### src/rtl/mips_pkg.sv
// Shared MIPS fetch-side constants: opcodes, sequencer states, default vectors.
package mips_pkg;

  localparam logic [5:0] OP_RTYPE = 6'h00;
  localparam logic [5:0] OP_J     = 6'h02;
  localparam logic [5:0] OP_JAL   = 6'h03;
  localparam logic [5:0] OP_BEQ   = 6'h04;
  localparam logic [5:0] OP_BNE   = 6'h05;
  localparam logic [5:0] FUNCT_JR = 6'h08;

  localparam logic [31:0] DEF_RESET_VEC = 32'h0040_0000;
  localparam logic [31:0] DEF_EXC_VEC   = 32'h8000_0180;

  typedef enum logic {
    RUN  = 1'b0,
    HALT = 1'b1
  } seq_state_e;

endpackage

### src/rtl/pc_target_calc.sv
// Combinational next-PC select for J/JAL, BEQ/BNE, JR and sequential flow.
// Zero latency, no flow control; caller decides whether the result is taken.
module pc_target_calc
  import mips_pkg::*;
#(
  parameter int ADDR_W = 32
) (
  input  logic [ADDR_W-1:0] pc_i,
  input  logic [31:0]       inst_i,
  input  logic              regs_equal_i,
  input  logic [ADDR_W-1:0] jr_target_i,
  output logic [ADDR_W-1:0] next_pc_o,
  output logic              is_jal_o,
  output logic              jr_misaligned_o
);

  logic [5:0]        opcode;
  logic [5:0]        funct;
  logic [ADDR_W-1:0] pc_plus4;
  logic [ADDR_W-1:0] jump_tgt;
  logic [ADDR_W-1:0] br_off;
  logic [ADDR_W-1:0] br_tgt;
  logic              is_jr;

  assign opcode   = inst_i[31:26];
  assign funct    = inst_i[5:0];
  assign pc_plus4 = pc_i + ADDR_W'(4);

  // Jump region comes from the incremented PC, so a J in the last slot of a region lands in the next one.
  assign jump_tgt = {pc_plus4[ADDR_W-1:28], inst_i[25:0], 2'b00};
  assign br_off   = {{(ADDR_W-18){inst_i[15]}}, inst_i[15:0], 2'b00};
  assign br_tgt   = pc_plus4 + br_off;

  assign is_jr           = (opcode == OP_RTYPE) && (funct == FUNCT_JR);
  assign is_jal_o        = (opcode == OP_JAL);
  assign jr_misaligned_o = is_jr && (jr_target_i[1:0] != 2'b00);

  always_comb begin
    next_pc_o = pc_plus4;
    case (opcode)
      OP_J, OP_JAL: next_pc_o = jump_tgt;
      OP_BEQ:       if (regs_equal_i)  next_pc_o = br_tgt;
      OP_BNE:       if (!regs_equal_i) next_pc_o = br_tgt;
      OP_RTYPE:     if (is_jr)         next_pc_o = jr_target_i;
      default:      next_pc_o = pc_plus4;
    endcase
  end

endmodule

### src/rtl/pc_sequencer.sv
// Program-counter unit: RUN/HALT FSM, PC, EPC and saturating retire counter.
// Redirects take effect one clock after acceptance; stall holds all state.
module pc_sequencer
  import mips_pkg::*;
#(
  parameter int          ADDR_W    = 32,
  parameter logic [31:0] RESET_VEC = DEF_RESET_VEC,
  parameter logic [31:0] EXC_VEC   = DEF_EXC_VEC,
  parameter int          CNT_W     = 16
) (
  input  logic              clock,
  input  logic              reset,
  input  logic              stall,
  input  logic              inst_valid,
  input  logic [31:0]       inst,
  input  logic              regs_equal,
  input  logic [ADDR_W-1:0] jr_target,
  output logic [ADDR_W-1:0] pc,
  output logic [ADDR_W-1:0] pc_plus4,
  output logic [ADDR_W-1:0] link_addr,
  output logic              is_jal,
  output logic              halted,
  output logic              exc_pulse,
  output logic [ADDR_W-1:0] epc,
  output logic [CNT_W-1:0]  retired
);

  localparam logic [ADDR_W-1:0] RST_PC = RESET_VEC[ADDR_W-1:0];
  localparam logic [ADDR_W-1:0] EXC_PC = EXC_VEC[ADDR_W-1:0];

  seq_state_e        state_q, state_d;
  logic [ADDR_W-1:0] pc_q, pc_d;
  logic [ADDR_W-1:0] epc_q, epc_d;
  logic              exc_q, exc_d;
  logic [CNT_W-1:0]  retired_q, retired_d;

  logic [ADDR_W-1:0] next_pc;
  logic              jr_misaligned;
  logic              fetch_ok;
  logic              accept;
  logic              halt_req;

  pc_target_calc #(
    .ADDR_W(ADDR_W)
  ) u_target (
    .pc_i           (pc_q),
    .inst_i         (inst),
    .regs_equal_i   (regs_equal),
    .jr_target_i    (jr_target),
    .next_pc_o      (next_pc),
    .is_jal_o       (is_jal),
    .jr_misaligned_o(jr_misaligned)
  );

  // Stall masks both halt detection and the exception path.
  assign fetch_ok = (state_q == RUN) && !stall && inst_valid;
  assign accept   = fetch_ok && (inst != 32'd0);
  assign halt_req = fetch_ok && (inst == 32'd0);

  always_comb begin
    state_d   = state_q;
    pc_d      = pc_q;
    epc_d     = epc_q;
    exc_d     = 1'b0;
    retired_d = retired_q;

    if (halt_req) begin
      state_d = HALT;
    end

    if (accept) begin
      if (retired_q != {CNT_W{1'b1}}) begin
        retired_d = retired_q + CNT_W'(1);
      end
      if (jr_misaligned) begin
        pc_d  = EXC_PC;
        epc_d = pc_q;
        exc_d = 1'b1;
      end else begin
        pc_d = next_pc;
      end
    end
  end

  always_ff @(posedge clock) begin
    if (reset) begin
      state_q   <= RUN;
      pc_q      <= RST_PC;
      epc_q     <= '0;
      exc_q     <= 1'b0;
      retired_q <= '0;
    end else begin
      state_q   <= state_d;
      pc_q      <= pc_d;
      epc_q     <= epc_d;
      exc_q     <= exc_d;
      retired_q <= retired_d;
    end
  end

  assign pc        = pc_q;
  assign pc_plus4  = pc_q + ADDR_W'(4);
  assign link_addr = pc_q + ADDR_W'(8);
  assign halted    = (state_q == HALT);
  assign exc_pulse = exc_q;
  assign epc       = epc_q;
  assign retired   = retired_q;

endmodule
### config.mk
export PLATFORM = ihp-sg13g2
export DESIGN_NAME = pc_sequencer
export DESIGN_NICKNAME = d
export VERILOG_FILES = /design/src/rtl/mips_pkg.sv /design/src/rtl/pc_target_calc.sv /design/src/rtl/pc_sequencer.sv
export SDC_FILE = /design/constraint.sdc
export NUM_CORES = 1
export LEC_CHECK = 0
export BUFFER_PORTS_ARGS = -buffer_cell sg13g2_buf_2
export CAP_MARGIN = 10
export CORE_MARGIN = 18
export CORE_UTILIZATION = 35
export DETAILED_ROUTE_END_ITERATION = 8
export PLACE_DENSITY = 0.52
export SLEW_MARGIN = 20
export SYNTH_ARGS = -nofsm -noshare
export SYNTH_HDL_FRONTEND = slang
export SYNTH_SLANG_ARGS = --single-unit
export TNS_END_PERCENT = 1
### constraint.sdc
create_clock -name clock -period 3.3 [get_ports clock]
set_input_delay 0.33 -clock clock [delete_from_list [all_inputs] [get_ports clock]]
set_output_delay 0.33 -clock clock [all_outputs]
set_load 0.01 [all_outputs]
* Word-level counts from Yosys, hierarchy flattened
Cells that the tools add are included.
Word-level totals: flip-flop bits (word level) 82, input bits 69, output and inout bits 147, word-level logic and storage cells 38
Cells by class: add/subtract/negate cells 4, eq/ne operators 6, muxes and demuxes 6, bitwise gates (word level) 2, reduce and logical (&&, ||, !) cells 15
Operator list (count):
- 32-bit two-way mux | 4
- 32-bit one-hot mux with 4 select lines | 1
- 32-bit by 3-bit adder with 32-bit output (second input constant) | 1
- 32-bit adder | 1
- 32-bit by 4-bit adder with 32-bit output (second input constant) | 1
- 32-bit logical NOT | 1
- 32-bit nonzero test | 1
- 16-bit by 1-bit adder with 16-bit output (second input constant) | 1
- 16-bit inequality test (second input constant) | 1
- 6-bit by 2-bit equality test with 1-bit output (second input constant) | 2
- 6-bit by 3-bit equality test with 1-bit output (second input constant) | 2
- 6-bit by 4-bit equality test with 1-bit output (second input constant) | 1
- 1-bit logical AND | 6
- 6-bit logical NOT | 1
- 2-bit AND reduction | 2
- 2-bit OR reduction | 2
- 1-bit inverter | 2
- 2-bit nonzero test | 1
- 1-bit logical NOT | 1
- 1-bit two-way mux | 1

* Logic depth before layout (Yosys ltp)
Gate-level depths: netlist of run 1.
word-level depth 6, mapped depth 18, depth with buffers taken out 14

* Modules after synthesis
A second synthesis of run 1 with hierarchy kept.
Second synthesis, totals: cell total of the unflattened synthesis 1161, area total of the unflattened synthesis 15231.1 um2
By module, submodules not included:
- pc_sequencer | times used 1, cells each 581, area each 8916.0 um2
- pc_target_calc | times used 1, cells each 580, area each 6315.1 um2

* Worst setup path before layout of run 1
Ideal clock, no wire load.
kind reg2reg, from register pc_q[6] (netlist: pc[6]), to register pc_q[31] (netlist: pc[31]), arrival 2.319 ns, slack 0.859 ns, stages on the path, launching flop included 16, cell sequence dfrbpq_1 -> buf_8 -> nand4_1 -> buf_4 -> nor4_2 -> and2_1 -> buf_4 -> nand4_1 -> xnor2_1 -> nand3_1 -> nand2b_1 -> nor4_1 -> nand4_1 -> mux2_1 -> or3_1 -> nand3_1
Between the ends: cells in the longest elaborated chain, start to end 5, elaborated cells on any way between the ends 7, classes of those cells 2 x add/sub; 5 x mux
RTL lines:
- start, declared | RTL line pc_sequencer.sv:32 | logic [ADDR_W-1:0] pc_q, pc_d;
- start signal, assigned | RTL line pc_sequencer.sv:94 | pc_q <= pc_d;
- 32-bit by 3-bit adder with 32-bit output (*)
- via pc_plus4[24] | RTL line pc_sequencer.sv:19 | output logic [ADDR_W-1:0] pc_plus4,
- 32-bit adder (*) | RTL line pc_target_calc.sv:32 | assign br_tgt = pc_plus4 + br_off;
- 32-bit two-way mux (on tied branches) | RTL line pc_target_calc.sv:43, pc_target_calc.sv:42
- 32-bit one-hot mux with 4 select lines (*) | RTL line pc_target_calc.sv:40 | case (opcode)
- 32-bit two-way mux (*) | RTL line pc_sequencer.sv:75 | if (jr_misaligned) begin
The timed path passes the listed nets; every way through them passes the cells marked *. A chain may end at the register's enable or synchronous reset.

* Worst setup path in the final report of run 1
from register pc_q[12] (netlist: pc[12]), to output pc_plus4[28]
Between the ends: cells in the longest elaborated chain, start to end 1
RTL lines:
- 32-bit by 3-bit adder with 32-bit output | RTL line pc_sequencer.sv:102 | assign pc_plus4 = pc_q + ADDR_W'(4);
- end, declared | RTL line pc_sequencer.sv:19
No other way between the ends.

==> results.cfg, run 1 <==
[clocking]
cts_made_buffers = 17
cts_setup_buffers = 0
cts_tree = done
clkSlewWorstSetupHoldPaths_ns = 0.03
clockBufferDepth = 2
clk_latency_ns = 0.30
ctsResizeCount = 0
clock_sinks = 78
hold_buffers = 0
cts_max_level = 4
root_buffer = buf_8

[power]
peakVddDrop_mv = 4.83
internal_power_uw = 2090
switching_share_pct = 19.5
seq_power_share_pct = 49.8
p_leak_uw = 1.37
power_density_mw_per_mm2 = 161
p_comb_share_pct = 8.1
p_clk_share_pct = 42.1
switching_power_uw = 505

[synth]
synth.yosys.warnings = 1
synth_top_cell_by_area = dfrbpq_1
avgSynthCellArea_um2 = 12.5
syn_area_mm2 = 0.0131
ys_seq_area_share_pct = 29.1
syn_inst = 1050
yosys.cell_types.count = 36
synth_top_area_share_pct = 29.1
ys_top_cells_by_area = dfrbpq_1 (29%), nand2_1 (7.3%), a21oi_1 (7.2%), xnor2_1 (7.0%), buf_1 (5.2%)
ys_ff_latch = 78

[routing]
wirelength_mm = 41.4
first_iter_violations = 500
dr.pass1.iters = 5
vias_per_cell = 6.09
vias = 8165
ant_nets = 0
wire_per_inst_um = 30.8
post-route-drc-count = 0

[layout]
final_common_cell = buf_2
final_cells = 1341
multi_input_area_mm2 = 0.00804
finalNetCount = 1410
drive_gt1_share_pct = 17.7
layout_common_cells = buf_2 (211), nand2_1 (132), a21oi_1 (104), buf_1 (94), nor2_1 (92)
synthToLayoutAreaGrowth_pct = 22.7
n_fill_cell = 2474
n_antenna_cell = 0
seq_area_mm2 = 0.00382

[global_routing]
grt_first_pass_wirelength_mm = 60.8
grt_util_metal2_pct = 24.1
grt-ovfl-total = 0
antenna_found_initial = 0
busiest_layer = Metal2
grtUsagemetal4_pct = 0.190
use_metal3_pct = 17.3
track_usage_pct = 10.2
grt_max_degree = 17
first_global_vias = 8248

[timing]
final.setup.tns_ns = 0
tightest_slew_ns = 0.670
finalCritPeriodShare_pct = 93.4
maxSlewHeadroom_pct = 73.3
whs_ns = 0.221
rsz0062_at_grt = false
fanout_violations = 1
hold_viol = 0
clock.fmax_mhz = 324
period_minus_slack_ns = 3.08
finalClockSkew_ns = 0.00393
setup_violations = 0
finalMaxSlewViolations = 0

[min_path]
hold_end = epc[26]$_SDFFE_PP0P_
min-delay-start = reset
hold_path_class = in -> reg
worstHoldPathCells = 2

[worst_setup_path]
worstPathMaxFanout = 7
crit_arrival_ns = 2.75
r2r-start = pc[12]$_SDFFE_PP0P_
ff2ff_setup_slack_ns = 0.35
rr_worst_depth = 13
end_kind = output port
start_kind = flip-flop
worst-setup-path-type = reg -> out
rr_endpoint = pc[29]$_SDFFE_PP0P_
critPathRequiredTime_ns = 2.97

[die]
dieHeight_um = 230
core_region_area_mm2 = 0.0373
num_rows = 51
initial_core_util_pct = 35.2
nWellTaps = 0
die_area_mm2 = 0.0528
die_w_um = 230
ios = 216

[status]
status = complete, but fails checks
violations = fanout limit

[placed_design]
place_congestion = 0.543
dp_cells = 1322
hpwl_mm = 34.0
portBuffers = 207

[run]
drv_cap = 0
per-layer routing:
layer / part of all wire, % / vias up / wire length [um]
Metal1: - / 4153 / -
Metal2: 49 / 3756 / 20300
Metal3: 47 / 250 / 19300
Metal4: 4.1 / 6 / 1700
Metal5: 0.11 / - / 47
synthesized netlist by cell type, drive strengths merged:
library cell	count
nand2	134
buf	118
a21oi	106
nor2	92
dfrbpq	78
xnor2	63
nand3	49
o21ai	49
inv	48
a22oi	45
nor3	36
and2	32
a221oi	28
xor2	27
nand4	26
or2	19
a21o	13
nor4	13
mux2	12
nand2b	12
and3	10
nor2b	10
and4	8
nand3b	8
or3	7
or4	5
tiehi	1
tielo	1
power by group through the flow:
stage	combinational, uW	sequential [uW]	clock [uW]
6_report	210	1290	1090
3_5_place_dp	207	1300	0
3_3_place_gp	207	1300	0
2_1_floorplan	125	1300	0
4_1_cts	208	1290	1110
5_1_grt	232	1290	1150
registers in the layout, summed over array words and instances, names as in the netlist:
register   count
retired       16
exc_pulse      1
epc           30
halted         1
pc            30
logic make-up after synthesis:
kind of cell              synth area share (%)
and+or+nand+nor                           30.8
AOI/OAI and AO/OA                         18.9
buffers and inverters                     9.57
xor gates and xnor gates                  9.95
DFF                                       29.1
muxes                                     1.66
other                                    0.111
critical path: stages, from the launching register on:
cell and delay (ns):
dfrbpq_1 0.29, nand4_1 0.31, nor4_2 0.45, and2_1 0.28
and2_1 0.22, and4_1 0.28, nand2_1 0.09, xor2_1 0.23
inv_1 0.17, buf_2 0.13
worst max path at each step:
stage               slack [ns]                   to  cells after the start                 from
finish                    0.22         pc_plus4[28]                      9  pc[12]$_SDFFE_PP0P_
floorplan                 0.86  pc[31]$_SDFFE_PP0P_                     15   pc[6]$_SDFFE_PP0P_
global route              0.09         pc_plus4[28]                      9  pc[12]$_SDFFE_PP0P_
global placement          0.44  pc[23]$_SDFFE_PP0P_                     14   pc[2]$_SDFFE_PP0P_
detailed placement        0.42  pc[23]$_SDFFE_PP0P_                     14   pc[2]$_SDFFE_PP0P_
CTS                       0.25         pc_plus4[28]                      9  pc[12]$_SDFFE_PP0P_
stage by stage:
step	util (%)	total power, uW	worst slack, ns	instance area, um^2
finish	43.2	2590	0.217	16100
global route	43.2	2680	0.0854	16100
detailed placement	41.2	1510	0.418	15400
floorplan	-	1430	0.859	13700
global placement	41.2	1510	0.443	15400
CTS	43.2	2610	0.249	16100
final cells by class:
type / count / share of cell area [%]
Inverter: 48 / 1.64
Multi-Input combinational cell: 804 / 49.9
Clock buffer: 17 / 4.65
Clock inverter: 2 / 0.0675
Timing Repair Buffer: 306 / 16.2
Sequential cell: 78 / 23.7
Tie cell: 86 / 3.87
Power figures use the tool's default switching activity.
==> run 2: changes to the inputs <==
CORE_ASPECT_RATIO = 0.5   (was default)
clock period = 3.8 ns   (was 3.3 ns; I/O delays follow)
==> results.cfg, run 2 (synthesis gave the netlist of run 1 again) <==
[status]
status = complete, but fails checks
violations = fanout limit

[clocking]
cts_made_buffers = 17
clkSlewWorstSetupHoldPaths_ns = 0.03
clock_sinks = 78
hold_buffers = 0
ctsResizeCount = 0
root_buffer = buf_8
cts_tree = done
clockBufferDepth = 2
clk_latency_ns = 0.31
cts_setup_buffers = 0
cts_max_level = 4

[placed_design]
hpwl_mm = 32.6
place_congestion = 0.497
portBuffers = 207

[power]
internal_power_uw = 1810
power_density_mw_per_mm2 = 139
p_comb_share_pct = 8.1
p_clk_share_pct = 41.6
p_leak_uw = 1.37
switching_power_uw = 416
switching_share_pct = 18.6
peakVddDrop_mv = 3.04
seq_power_share_pct = 50.3

[routing]
wirelength_mm = 39.7
first_iter_violations = 417
vias_per_cell = 6.06
wire_per_inst_um = 29.8
vias = 8059
dr.pass1.iters = 4
post-route-drc-count = 0
ant_nets = 0

[layout]
n_antenna_cell = 0
layout_common_cells = buf_2 (208), nand2_1 (132), a21oi_1 (104), nor2_1 (92), buf_1 (87)
finalNetCount = 1399
final_common_cell = buf_2
drive_gt1_share_pct = 17.6
synthToLayoutAreaGrowth_pct = 22.0

[min_path]
hold_path_class = reg -> reg

[timing]
final.setup.tns_ns = 0
finalClockSkew_ns = 0.00684
tightest_slew_ns = 0.751
maxSlewHeadroom_pct = 70.0
period_minus_slack_ns = 3.09
fanout_violations = 1
rsz0062_at_grt = false
setup_violations = 0
whs_ns = 0.295
finalCritPeriodShare_pct = 81.3
hold_viol = 0
finalMaxSlewViolations = 0
clock.fmax_mhz = 324

[global_routing]
grt_max_degree = 17
grt-ovfl-total = 0
first_global_vias = 8193
track_usage_pct = 9.63
grt_first_pass_wirelength_mm = 60.3
antenna_found_initial = 0

[die]
initial_core_util_pct = 35.3
num_rows = 36
die_w_um = 310
dieHeight_um = 173
ios = 216
die_area_mm2 = 0.0536
nWellTaps = 0
core_region_area_mm2 = 0.0372

[worst_setup_path]
crit_arrival_ns = 2.71
end_kind = output port
worstPathMaxFanout = 8
critPathRequiredTime_ns = 3.42
cp_num_buf_inv = 2
critPathMostFrequentCell = and2_1
crit_chain = nand4_1, nor4_2, and2_1, and2_1, and4_1, nand2_1, xor2_1, inv_1, buf_2
start_kind = flip-flop
worst-setup-path-type = reg -> out
critPathSlowestCell = nand4_1
crit_family = simple AND/OR/NAND/NOR gates
critPathMaxStageDelay_ns = 0.41

[run]
drv_cap = 0
run 2: cell count changes in the layout (fill, tap and decap cells not counted):
cell   change
buf_1      -7
buf_2      -3
buf_4      -1
run 2: area by class of cell:
cell class | instances | area (um^2)
Fill cell | 2473 | 21200
Multi-Input combinational cell | 804 | 8040
Sequential cell | 78 | 3820
Timing Repair Buffer | 295 | 2520
Clock buffer | 17 | 749
Tie cell | 86 | 624
Inverter | 48 | 265
Clock inverter | 2 | 10.9
run 2: final timing paths:
| kind | cells past startpoint | endpoint | slack [ns] | from |
|---|---|---|---|---|
| setup / recovery | 9 | pc_plus4[28] | 0.71 | pc[4]$_SDFFE_PP0P_ |
| hold / removal | 2 | epc[31]$_SDFFE_PP0P_ | 0.29 | epc[31]$_SDFFE_PP0P_ |
| setup reg to reg | 15 | pc[23]$_SDFFE_PP0P_ | 0.78 | pc[4]$_SDFFE_PP0P_ |
| hold reg to reg | 2 | epc[31]$_SDFFE_PP0P_ | 0.29 | epc[31]$_SDFFE_PP0P_ |
run 2: power groups by stage:
stage               registers, uW  clock network, uW  logic (uW)
finish                       1120                928         182
global route                 1120                990         202
CTS                          1120                953         179
detailed placement           1130                  0         179
global placement             1130                  0         178
floorplan                    1130                  0         109
run 2: metal layers:
| metal | global-route usage (%) | wire length, um | vias up |
|---|---|---|---|
| Metal1 | - | - | 4131 |
| Metal5 | 0 | 0 | - |
| Metal2 | 24.6 | 21600 | 3707 |
| Metal4 | 0.191 | 1500 | 0 |
| Metal3 | 14.8 | 16500 | 221 |
run 2: through the flow:
stage / instance area, um^2 / total power [uW] / setup WS, ns / std cells / util [%]
6_report: 16000 / 2230 / 0.710 / 1330 / 43.1
5_1_grt: 16000 / 2310 / 0.410 / 1330 / 43.1
2_1_floorplan: 13700 / 1240 / 1.36 / 1134 / -
4_1_cts: 16000 / 2250 / 0.705 / 1330 / 43.1
3_3_place_gp: 15300 / 1310 / 0.903 / 1311 / 41.0
3_5_place_dp: 15300 / 1310 / 0.825 / 1311 / 41.0
run 2: worst reg2reg max path, stage delays in order, from the launching register on:
cell and delay [ns]:
dfrbpq_1 0.27, nand4_1 0.41, buf_1 0.22, nor3_1 0.19
xnor2_1 0.27, xnor2_1 0.22, a21oi_1 0.12, a22oi_1 0.12
nand3_1 0.10, a221oi_1 0.14, buf_1 0.19, o21ai_1 0.16
nand2_2 0.10, mux2_1 0.19, mux2_1 0.14, nand3_1 0.05
